--- src/rtl/multibank_arbiter.sv ---
// rtl/multibank_arbiter.sv - two-requester scheduler for the dual-port 4-bank memory controller
//
// Requester 0 is bound to memory port A, requester 1 to port B. Same-bank
// write conflicts are resolved round-robin. Reads that would hit a write
// still in flight are held off. Read data returns a fixed number of cycles
// after acceptance.
//
// Ports:
//   i_clk, i_rst                 clock, asynchronous active-high reset
//   i_reqN_valid/we/addr/wdata   requester N command (N = 0, 1)
//   o_reqN_ready                 command accepted when valid && ready
//   o_rspN_valid/rdata           registered read response for requester N
//   o_ena/o_wea/o_addra/o_dina   port A command, one-cycle enable pulse
//   i_douta                      port A read data (RD_LATENCY after o_ena)
//   o_enb/o_web/o_addrb/o_dinb   port B command
//   i_doutb                      port B read data
//   o_conflict_cnt               saturating count of stall cycles
module multibank_arbiter #(
    parameter int DATA_WIDTH    = 8,
    parameter int ADDRESS_DEPTH = 32,
    parameter int RD_LATENCY    = 3,
    parameter int WR_LATENCY    = 3,
    localparam int AW           = $clog2(ADDRESS_DEPTH)
) (
    input  logic                  i_clk,
    input  logic                  i_rst,
    input  logic                  i_req0_valid,
    input  logic                  i_req0_we,
    input  logic [AW-1:0]         i_req0_addr,
    input  logic [DATA_WIDTH-1:0] i_req0_wdata,
    output logic                  o_req0_ready,
    output logic                  o_rsp0_valid,
    output logic [DATA_WIDTH-1:0] o_rsp0_rdata,
    input  logic                  i_req1_valid,
    input  logic                  i_req1_we,
    input  logic [AW-1:0]         i_req1_addr,
    input  logic [DATA_WIDTH-1:0] i_req1_wdata,
    output logic                  o_req1_ready,
    output logic                  o_rsp1_valid,
    output logic [DATA_WIDTH-1:0] o_rsp1_rdata,
    output logic                  o_ena,
    output logic                  o_wea,
    output logic [AW-1:0]         o_addra,
    output logic [DATA_WIDTH-1:0] o_dina,
    input  logic [DATA_WIDTH-1:0] i_douta,
    output logic                  o_enb,
    output logic                  o_web,
    output logic [AW-1:0]         o_addrb,
    output logic [DATA_WIDTH-1:0] o_dinb,
    input  logic [DATA_WIDTH-1:0] i_doutb,
    output logic [15:0]           o_conflict_cnt
);

    // Write history: one stage per cycle of write latency, two slots per
    // stage so that writes accepted together on both ports are both tracked.
    logic [WR_LATENCY-1:0][1:0]         sb_vld;
    logic [WR_LATENCY-1:0][1:0][AW-1:0] sb_addr;

    logic [RD_LATENCY-1:0] rd_pipe0;
    logic [RD_LATENCY-1:0] rd_pipe1;

    logic rr;           // 0: requester 0 wins the next conflict
    logic sb_hit0;
    logic sb_hit1;
    logic hz0;
    logic hz1;
    logic c0;
    logic c1;
    logic conflict;
    logic acc0;
    logic acc1;
    logic stall;

    always_comb begin
        sb_hit0 = 1'b0;
        sb_hit1 = 1'b0;
        for (int s = 0; s < WR_LATENCY; s++) begin
            for (int k = 0; k < 2; k++) begin
                if (sb_vld[s][k] && (sb_addr[s][k] == i_req0_addr)) sb_hit0 = 1'b1;
                if (sb_vld[s][k] && (sb_addr[s][k] == i_req1_addr)) sb_hit1 = 1'b1;
            end
        end
    end

    // A read is also hazarded by a write to the same word offered by the
    // other requester in this very cycle, since that write is not yet in
    // the history.
    assign hz0 = !i_req0_we && (sb_hit0 ||
                 (i_req1_valid && i_req1_we && (i_req1_addr == i_req0_addr)));
    assign hz1 = !i_req1_we && (sb_hit1 ||
                 (i_req0_valid && i_req0_we && (i_req0_addr == i_req1_addr)));

    assign c0 = i_req0_valid && !hz0;
    assign c1 = i_req1_valid && !hz1;

    // Two reads to one bank go out on separate ports and are both allowed.
    assign conflict = c0 && c1 &&
                      (i_req0_addr[AW-1:AW-2] == i_req1_addr[AW-1:AW-2]) &&
                      (i_req0_we || i_req1_we);

    assign o_req0_ready = !i_rst && (conflict ? (rr == 1'b0) : c0);
    assign o_req1_ready = !i_rst && (conflict ? (rr == 1'b1) : c1);

    assign acc0  = i_req0_valid && o_req0_ready;
    assign acc1  = i_req1_valid && o_req1_ready;
    assign stall = (i_req0_valid && !o_req0_ready) || (i_req1_valid && !o_req1_ready);

    always_ff @(posedge i_clk or posedge i_rst) begin
        if (i_rst) begin
            rr             <= 1'b0;
            o_ena          <= 1'b0;
            o_wea          <= 1'b0;
            o_addra        <= '0;
            o_dina         <= '0;
            o_enb          <= 1'b0;
            o_web          <= 1'b0;
            o_addrb        <= '0;
            o_dinb         <= '0;
            sb_vld         <= '0;
            sb_addr        <= '0;
            rd_pipe0       <= '0;
            rd_pipe1       <= '0;
            o_rsp0_valid   <= 1'b0;
            o_rsp0_rdata   <= '0;
            o_rsp1_valid   <= 1'b0;
            o_rsp1_rdata   <= '0;
            o_conflict_cnt <= '0;
        end else begin
            if (conflict) rr <= ~rr;

            o_ena <= acc0;
            o_wea <= acc0 && i_req0_we;
            if (acc0) begin
                o_addra <= i_req0_addr;
                o_dina  <= i_req0_wdata;
            end

            o_enb <= acc1;
            o_web <= acc1 && i_req1_we;
            if (acc1) begin
                o_addrb <= i_req1_addr;
                o_dinb  <= i_req1_wdata;
            end

            // Writes enter the history at acceptance so a read offered on
            // the very next cycle already sees them.
            for (int s = WR_LATENCY - 1; s > 0; s--) begin
                sb_vld[s]  <= sb_vld[s-1];
                sb_addr[s] <= sb_addr[s-1];
            end
            sb_vld[0]     <= {acc1 && i_req1_we, acc0 && i_req0_we};
            sb_addr[0][0] <= i_req0_addr;
            sb_addr[0][1] <= i_req1_addr;

            // Pipe bits start when the read is on the port, so they emerge
            // in the cycle the memory data is valid.
            rd_pipe0 <= (rd_pipe0 << 1) | {{(RD_LATENCY-1){1'b0}}, o_ena && !o_wea};
            rd_pipe1 <= (rd_pipe1 << 1) | {{(RD_LATENCY-1){1'b0}}, o_enb && !o_web};

            o_rsp0_valid <= rd_pipe0[RD_LATENCY-1];
            if (rd_pipe0[RD_LATENCY-1]) o_rsp0_rdata <= i_douta;
            o_rsp1_valid <= rd_pipe1[RD_LATENCY-1];
            if (rd_pipe1[RD_LATENCY-1]) o_rsp1_rdata <= i_doutb;

            if (stall && (o_conflict_cnt != 16'hFFFF))
                o_conflict_cnt <= o_conflict_cnt + 16'd1;
        end
    end

endmodule

--- config.mk ---
export PLATFORM = ihp-sg13g2
export DESIGN_NAME = multibank_arbiter
export DESIGN_NICKNAME = d
export VERILOG_FILES = /design/src/rtl/multibank_arbiter.sv
export SDC_FILE = /design/constraint.sdc
export NUM_CORES = 1
export LEC_CHECK = 0
export ABC_AREA = 1
export BUFFER_PORTS_ARGS = -buffer_cell sg13g2_buf_4
export CORE_AREA = 24 24 158 161
export CTS_CLUSTER_SIZE = 4
export DETAILED_ROUTE_END_ITERATION = 7
export DIE_AREA = 0 0 182 185
export HOLD_SLACK_MARGIN = 0.12
export PLACE_DENSITY = 0.75
export SLEW_MARGIN = 30
export SYNTH_ARGS = -nofsm -noshare
export SYNTH_HDL_FRONTEND = slang
export SYNTH_SLANG_ARGS = --single-unit
--- constraint.sdc ---
create_clock -name i_clk -period 2.85 [get_ports i_clk]
set_input_delay 0.1425 -clock i_clk [delete_from_list [all_inputs] [get_ports i_clk]]
set_output_delay 0.1425 -clock i_clk [all_outputs]
set_load 0.1 [all_outputs]
==> run summary, run 1 <==
DP HPWL: 14600 um
Final net count: 716
Pin count of the biggest net entering global routing: 17
Worst-Margin Slew: 0.279 ns
Post_cts resized: 0
Vias in the first global route: 4007
Via-to-Cell Ratio: 5.83
Reported leakage power: 481 nW
Clk root buf: buf_4
Most common cell after layout, fill and taps aside: buf_4
Critical path startpoint category: input pin
Seq/Total Area, Yosys: 58.4%
Peak Freq: 420 MHz
RSZ-0062 raised after global routing: false
Area delta synth->final: 32.6%
DRT iter0 DRCs: 179
Setup violators final: 0
Final Wtd Congestion: 0.607
Max-Cap Viols: 0
Clock Latency Late Sink: 0.34 ns
Netlist cell types: 26
Post-synthesis cell area: 0.00880 sq mm
Max Root-Sink Buffers: 2
Final Hold Viols: 0
I/O pin total: 114
Metal2 Resource Use GR: 20.6%
Flops & latches, synth: 105
Port buffer count: 113
WL/cell: 29.1 um
Congestion Overflow GR: 0
Vias: 3924
# H-tree levels: 4
Rows: 35
Ys Warns: 1
Violated checks: fanout limit
Initial antenna violation count: 0
Post-Synthesis Net Count: 525
Synth Instances: 477
Chip height: 185 um
CP required: 2.71 ns
Global-route track usage on Metal3: 11.9%
First-pass GRT wire length: 29600 um
Pwr dens: 364 mW/mm^2
Crit end category: primary output
Fin crit period: 2.38 ns
Fill cell count: 814
Status: finished with violations
Pre-CTS setup slack: 0.620 ns
N_diodes: 0
VDD IR-drop max: 4390 uV
Worst relative slew slack: 88.9%
Max-fanout violation count: 1
Initial Util: 49.7%
Die Wd: 182 um
Setup TNS Final: 0 ns
CP Max Fanout: 8
Area occupied by multi-input gates: 0.00325 sq mm
Syn_area_per_cell: 18.5 sq um
Routed Antenna Nets: 0
Routed WL: 19600 um
Worst Hold Class: in -> reg
FF/Latch Area: 0.00514 sq mm
Clock skew: 0.00526 ns
GRT Metal4 Usage: 0.283%
TritonRoute pass-1 iters: 4
Final Cycle Share: 83.6%
Arrival time worst endpoint: 2.24 ns
Drt drc: 0
Ratio of cells with drive above 1 in the final layout: 24.5%
Setup ws final: 0.468 ns
Critical path class: in -> out
Final Slew Violations: 0
Most frequent cells in the layout: buf_4 (114), dfrbpq_1 (105), nand2_1 (74)
Busiest grt layer: Metal2
Clk slew on worst S/H paths: 0.04 ns
GRT Resource Usage Total: 7.91%
Die area: 0.0337 sq mm
Clock sink count: 105
Tapcells: 0
CTS Buf Count: 17
CTS tree: done
Core Box Area: 0.0177 sq mm
==> critical path, cell delays in order <==
cell	delay, ns
dlygate4sd3_1	0.35
buf_4	0.09
buf_1	0.24
inv_1	0.19
o21ai_1	0.13
nor2_1	0.06
nand3_1	0.05
nand2_1	0.06
nor2_1	0.09
nand2_1	0.08
a21oi_1	0.08
nand2_1	0.17
buf_1	0.22
inv_1	0.10
buf_4	0.19
==> power breakdown <==
part,total [mW],internal [mW],switching [mW]
sequential,2.31,2.22,0.0967
clock,0.792,0.431,0.360
combinational,1.14,0.358,0.783
==> through the flow <==
stage	total power, mW	cell area [sq um]	hold WS, ns	utilization (%)	cells
after CTS	4.26	11700	0.135	65.9	673
after detailed placement	3.43	10500	0.184	59.2	603
after global routing	4.38	11700	0.164	65.9	673
after floorplan	3.11	8800	0.175	-	477
final	4.25	11700	0.165	65.9	673
after global placement	3.42	10500	0.185	59.2	603
==> what timing repair did <==
action                    CTS  global route
hold buffers               46             0
setup buffers               0             0
hold endpoints to repair   47             0
==> cell families (layout without fill, tap and decap cells) <==
family	after synthesis	after routing	share of synthesized area, %
DFF	105	105	58.4
muxes	33	33	6.80
buffers and inverters	60	256	4.68
AOI/OAI and AO/OA	33	33	3.48
and+or+nand+nor	204	204	19.7
xor gates and xnor gates	42	42	6.93
==> per-layer routing <==
metal | routed length, um | vias to the layer above
Metal5 | 16 | -
Metal4 | 650 | 2
Metal3 | 8450 | 92
Metal2 | 10500 | 1830
Metal1 | - | 2000
==> synth_stat cells <==
cell type / instances / share of area [%]
a21o_1: 1 / 0.14
a21oi_1: 9 / 0.93
a22oi_1: 2 / 0.25
and2_1: 1 / 0.10
buf_1: 6 / 0.49
buf_2: 12 / 1.2
buf_4: 1 / 0.16
buf_8: 1 / 0.27
dfrbpq_1: 105 / 58
inv_1: 38 / 2.4
inv_2: 2 / 0.16
mux2_1: 33 / 6.8
nand2_1: 74 / 6.1
nand2_2: 27 / 3.3
nand2b_1: 5 / 0.52
nand3_1: 33 / 3.4
nand3b_1: 1 / 0.14
nor2_1: 34 / 2.8
nor2_2: 4 / 0.49
nor2b_1: 12 / 1.2
nor3_1: 10 / 1.0
nor3_2: 2 / 0.37
nor4_1: 1 / 0.12
o21ai_1: 21 / 2.2
xnor2_1: 19 / 3.1
xor2_1: 23 / 3.8
==> area by class of cell <==
cell class / count / area share (%)
inverters: 40 / 1.90
multi-input cells: 312 / 27.8
flip-flops and latches: 105 / 44.1
repair buffers: 192 / 22.5
clock inverters: 7 / 0.326
clock buffers: 17 / 3.36
==> sequential cells by signal, summed over array words and instances (netlist names), 3 cells and up <==
name            cells
o_rsp0_rdata        8
o_dina              8
sb_addr            30
rd_pipe0            3
o_addra             5
o_rsp1_rdata        8
o_addrb             5
rd_pipe1            3
sb_vld              5
o_conflict_cnt     16
o_dinb              8
==> final timing paths <==
path                       cells past startpoint              start            endpoint  slack (ns)
min in group asynchronous                      3              i_rst                  rr        0.47
max in group asynchronous                      6              i_rst   o_conflict_cnt[2]        1.55
min                                            5       i_req1_valid                  rr        0.16
max                                           15     i_req1_addr[4]        o_req1_ready        0.47
min reg2reg                                    0        rd_pipe1[1]         rd_pipe1[2]        0.19
max reg2reg                                   17  o_conflict_cnt[0]  o_conflict_cnt[10]        0.70
(Power assumes the default switching activity.)
==> inputs of run 2 (changes only) <==
==> constraint.sdc (replaced) <==
create_clock -name i_clk -period 2.4 [get_ports i_clk]
set_input_delay 0.12 -clock i_clk [delete_from_list [all_inputs] [get_ports i_clk]]
set_output_delay 0.12 -clock i_clk [all_outputs]
set_load 0.1 [all_outputs]
==> run summary, run 2 (synthesis results as in run 1) <==
Buf/Inv on CP: 8 (+1)
First-pass GRT wire length: 29000 um (-2.0%)
Slowest CP cell: dlygate4sd3_1
Tapcells: 0 (unchanged)
CTS tree: done
Clock skew: 0.00746 ns (+0.00220 ns)
Status: finished with violations
Initial antenna violation count: 0 (unchanged)
Final Wtd Congestion: 0.605 (-0.33%)
Crit-path most repeated cell: nand2_1
Initial Util: 49.7% (unchanged)
Final Hold Viols: 0 (unchanged)
Die area: 0.0337 sq mm (unchanged)
Worst Hold Class: in -> async
WL/cell: 27.9 um (-4.1%)
CTS Buf Count: 17 (unchanged)
Routed Antenna Nets: 0 (unchanged)
Critical path startpoint category: input pin
Ratio of cells with drive above 1 in the final layout: 25.5% (+0.96 points)
Routed WL: 18900 um (-3.8%)
Setup TNS Final: 0 ns (unchanged)
CP peak stage delay: 0.35 ns (about the same)
Max reg flops: 30 (unchanged)
CP delay by family, top: buffers and inverters
Pwr dens: 430 mW/mm^2 (+18%)
Clk root buf: buf_4
VDD IR-drop max: 5820 uV (+33%)
Final net count: 718 (+0.28%)
DRT iter0 DRCs: 152 (-15%)
Die Wd: 182 um (unchanged)
Clk slew on worst S/H paths: 0.04 ns (about the same)
Clock sink count: 105 (unchanged)
Arrival time worst endpoint: 2.07 ns (-0.17 ns)
Max Root-Sink Buffers: 2 (unchanged)
FF-to-FF Start: o_conflict_cnt[0]
CP required: 2.28 ns (-0.43 ns)
Reported leakage power: 478 nW (-0.47%)
Setup violators final: 0 (unchanged)
Final Cycle Share: 91.1%
Clock Latency Late Sink: 0.33 ns (about the same)
Most common cell after layout, fill and taps aside: buf_4
Max-Cap Viols: 0 (unchanged)
CP Max Fanout: 8 (unchanged)
Pin count of the biggest net entering global routing: 17 (unchanged)
Largest regs: sb_addr (30), o_conflict_cnt (16)
Area delta synth->final: 32.7% (about the same)
Worst-Margin Slew: 0.251 ns (-0.0277 ns)
DP HPWL: 14500 um (-0.54%)
Vias in the first global route: 4030 (+0.57%)
Worst-path cell chain: dlygate4sd3_1 > buf_4 > buf_1 > inv_2 > nand2_1 > nand3_1 > nand3b_1 > nand2_1 > nor2_1 > nand3_1 > nand2_1 > nand3_1 > nand2_1 > buf_2 > buf_2 > inv_1 > buf_4
N_diodes: 0 (unchanged)
Worst relative slew slack: 90.0% (+1.1 points)
RSZ-0062 raised after global routing: false
GRT Resource Usage Total: 7.71% (-0.20 points)
Via-to-Cell Ratio: 5.63 (-3.4%)
Vias: 3801 (-3.1%)
Critical path class: in -> out
Max-fanout violation count: 1 (unchanged)
Core Box Area: 0.0177 sq mm (unchanged)
Area occupied by multi-input gates: 0.00325 sq mm (unchanged)
Port buffer count: 113 (unchanged)
FF/Latch Area: 0.00514 sq mm (unchanged)
Rows: 35 (unchanged)
Fill cell count: 811 (-0.37%)
Most frequent cells in the layout: buf_4 (114), dfrbpq_1 (105), nand2_1 (74)
Fin crit period: 2.19 ns
Congestion Overflow GR: 0 (unchanged)
Final hold slack: 0.147 ns (-0.0177 ns)
Peak Freq: 458 MHz
Crit path launch: i_req0_addr[1]
Fin area: 0.0117 sq mm (about the same)
Final Slew Violations: 0 (unchanged)
Top reg by flops: sb_addr
Violated checks: fanout limit
Drt drc: 0 (unchanged)
TritonRoute pass-1 iters: 4 (unchanged)
# H-tree levels: 4 (unchanged)
Crit end category: primary output
Post-DP Area: 0.0105 sq mm (+0.28%)
Chip height: 185 um (unchanged)
I/O pin total: 114 (unchanged)
-- run 2: final timing paths --
check | endpoint | cells after the start | slack, ns
worst max-delay path | o_req1_ready | 17 | 0.21
min in group i_clk | o_web | 5 | 0.15
worst min-delay path | o_ena | 2 | 0.15
worst max register to register | o_conflict_cnt[0] | 17 | 0.38
worst min register to register | rd_pipe1[2] | 0 | 0.19
max in group asynchronous | o_rsp0_rdata[1] | 5 | 1.50
-- run 2: per-stage QoR --
stage	power, mW	std cells	worst slack, ns	utilization (%)
4_1_cts	5.05	675	0.0481	65.9
3_5_place_dp	4.07	607	0.353	59.4
3_3_place_gp	4.05	607	0.410	59.4
2_1_floorplan	3.69	477	0.267	-
5_1_grt	5.20	675	0.0161	65.9
6_report	5.02	675	0.215	65.9
-- run 2: where the power goes --
group          internal, mW  switching, mW
Combinational         0.426          0.922
Sequential             2.63          0.113
Clock                 0.511          0.417
Total                  3.57           1.45
-- run 2: final cells by class --
type / instances / share of cell area, %
clock buffers: 17 / 3.36
clock inverters: 7 / 0.326
inverters: 40 / 1.94
multi-input cells: 312 / 27.8
flip-flops and latches: 105 / 44.0
repair buffers: 194 / 22.6
-- run 2: repair_timing --
item	4_1_cts	5_1_grt
setup endpoints to repair	0	2
gates resized for setup	0	7
endpoints found under the hold margin	46	0
setup buffers	0	0
hold buffers	44	0
-- run 2: routing by layer --
layer | routed length [um] | GRT usage (%) | up-vias | part of all wire [%]
Metal1 | - | - | 1999 | -
Metal2 | 10100 | 19.5 | 1741 | 54
Metal3 | 8400 | 12.1 | 57 | 45
Metal4 | 316 | 0.121 | 4 | 1.7
Metal5 | 17 | 0 | - | 0.090
==> inputs of run 3 (changes only) <==
==> constraint.sdc (replaced) <==
create_clock -name i_clk -period 2.36 [get_ports i_clk]
set_input_delay 0.118 -clock i_clk [delete_from_list [all_inputs] [get_ports i_clk]]
set_output_delay 0.118 -clock i_clk [all_outputs]
set_load 0.1 [all_outputs]
==> run summary, run 3 (synthesis results as in run 1) <==
Status: finished with violations
Violated checks: fanout limit
Max-fanout violation count: 1 (unchanged)
Arrival time worst endpoint: 1.95 ns (-0.12 ns)
Worst Hold Class: in -> reg
Max reg flops: 30 (unchanged)
Setup violators final: 0 (unchanged)
Post-CTS Setup Inserts: 0 (unchanged)
Crit-path most repeated cell: nand2_1
Ratio of cells with drive above 1 in the final layout: 24.9% (-0.59 points)
Die area: 0.0337 sq mm (unchanged)
Reported leakage power: 480 nW (+0.30%)
TritonRoute pass-1 iters: 4 (unchanged)
Buf/Inv on CP: 6 (-2)
Vias: 3850 (+1.3%)
Initial antenna violation count: 0 (unchanged)
Crit end category: primary output
Fin crit period: 2.06 ns
Clk root buf: buf_4
Pwr dens: 437 mW/mm^2 (+1.7%)
CP delay by family, top: buffers and inverters
Clock sink count: 105 (unchanged)
Clk slew on worst S/H paths: 0.04 ns (about the same)
Critical path startpoint category: input pin
Final Cycle Share: 87.5%
N_diodes: 0 (unchanged)
Slowest CP cell: dlygate4sd3_1
Port buffer count: 113 (unchanged)
Setup TNS Final: 0 ns (unchanged)
CP required: 2.24 ns (-0.04 ns)
Chip height: 185 um (unchanged)
Die Wd: 182 um (unchanged)
DP HPWL: 14400 um (-0.42%)
Worst-path cell chain: dlygate4sd3_1 > buf_4 > buf_1 > inv_1 > nand2_1 > nand3_1 > nand3b_1 > nand2_1 > nor2_1 > nand3_1 > nand2_1 > nand3_1 > nand2_1 > inv_1 > buf_4
Final Slew Violations: 0 (unchanged)
Final Hold Viols: 0 (unchanged)
Final Wtd Congestion: 0.602 (-0.48%)
RSZ-0062 raised after global routing: false
Rows: 35 (unchanged)
Top reg by flops: sb_addr
DR WL Metal4: 302 um (-4.4%)
PnR Total Power: 5.12 mW (+1.9%)
Area delta synth->final: 32.9%
Max Root-Sink Buffers: 2 (unchanged)
I/O pin total: 114 (unchanged)
Vias in the first global route: 3962 (-1.7%)
Setup ws final: 0.296 ns (+0.0812 ns)
Most common cell after layout, fill and taps aside: buf_4
Clock Latency Late Sink: 0.34 ns (about the same)
Most frequent cells in the layout: buf_4 (114), dfrbpq_1 (105), nand2_1 (74)
Peak Freq: 484 MHz
Worst-Margin Slew: 0.234 ns (-0.0175 ns)
Pre-CTS setup slack: 0.355 ns (+0.00184 ns)
Worst relative slew slack: 90.7% (+0.70 points)
Largest regs: sb_addr (30), o_conflict_cnt (16)
CP peak stage delay: 0.35 ns (about the same)
CTS tree: done
Tapcells: 0 (unchanged)
DRT iter0 DRCs: 209 (+38%)
CTS Buf Count: 17 (unchanged)
Max-Cap Viols: 0 (unchanged)
CP Max Fanout: 6 (-2)
# H-tree levels: 4 (unchanged)
Initial Util: 49.7% (unchanged)
DR WL Metal3: 8530 um (+1.5%)
Fin area: 0.0117 sq mm (+0.17%)
Core Box Area: 0.0177 sq mm (unchanged)
Fill cell count: 802 (-1.1%)
Routed WL: 19200 um (+2.1%)
VDD IR-drop max: 6280 uV (+8.0%)
Drt drc: 0 (unchanged)
Final net count: 718 (unchanged)
Clock skew: 0.00719 ns (-0.000269 ns)
Routed Antenna Nets: 0 (unchanged)
First-pass GRT wire length: 29000 um (about the same)
GRT Resource Usage Total: 7.73% (+0.023 points)
Post-DP Area: 0.0105 sq mm (-0.15%)
Critical path class: in -> out
WL/cell: 28.5 um (+2.1%)
Pin count of the biggest net entering global routing: 17 (unchanged)
Congestion Overflow GR: 0 (unchanged)
Via-to-Cell Ratio: 5.70 (+1.3%)
Metal2 Wirelength: 10400 um (+2.9%)
-- run 3: changes by cell type in the layout (fill, tap and decap cells not counted), sizes merged --
cell,before,now
buf,167,164
dlygate4sd3,44,47
-- run 3: worst reg2reg max path: stages (launching register included) --
cell and delay, ns:
dfrbpq_1 0.25, nand2_2 0.08, nor2_2 0.09, nand2_2 0.07
nor2_2 0.08, nand2_2 0.07, nor2_2 0.08, nand2_2 0.07
nor2_2 0.08, nand2_2 0.08, nor3_2 0.15, nand3_1 0.22
nor3_2 0.14, inv_2 0.08, nand2_2 0.10, buf_2 0.16
nand2_1 0.06, nand2_1 0.04
-- run 3: path summary, 6_finish.rpt --
check,slack (ns),end,startpoint,cells past startpoint
setup / recovery,0.30,o_req0_ready,i_req0_addr[1],15
hold / removal,0.15,rr,i_req1_valid,5
setup reg to reg,0.36,o_conflict_cnt[14],o_conflict_cnt[0],17
hold reg to reg,0.19,rd_pipe1[1],rd_pipe1[0],0
max in group asynchronous,1.13,o_conflict_cnt[4],i_rst,6
min in group asynchronous,0.47,o_web,i_rst,3
-- run 3: cell type report --
class,instances,area [sq um],share of cell area [%]
Clock buffer,17,392,3.35
Clock inverter,7,38.1,0.326
Inverter,40,221,1.89
Multi-Input combinational cell,312,3250,27.7
Sequential cell,105,5140,44.0
Timing Repair Buffer,194,2660,22.7
-- run 3: layer usage --
layer / vias to the layer above / track usage (%) / share of wire (%)
Metal1: 2009 / - / -
Metal2: 1781 / 19.6 / 54
Metal5: - / 0 / 0
Metal3: 60 / 12.2 / 44
Metal4: 0 / 0.0135 / 1.6
-- run 3: power breakdown --
group	internal (mW)	total (mW)	switching, mW
combinational	0.435	1.38	0.945
clock	0.520	0.948	0.428
sequential	2.68	2.79	0.112
-- run 3: per-stage QoR --
stage          hold slack [ns]  std cells  util, %
2_1_floorplan            0.150        477        -
3_3_place_gp             0.187        604     59.3
3_5_place_dp             0.190        604     59.3
4_1_cts                  0.131        675     66.0
5_1_grt                  0.126        675     66.0
6_report                 0.146        675     66.0
-- run 3: timing repair --
action | in CTS | in global routing
gates resized for setup | 0 | 0
endpoints found under the setup margin | 0 | 0
hold endpoints to repair | 55 | 0
hold buffers | 47 | 0
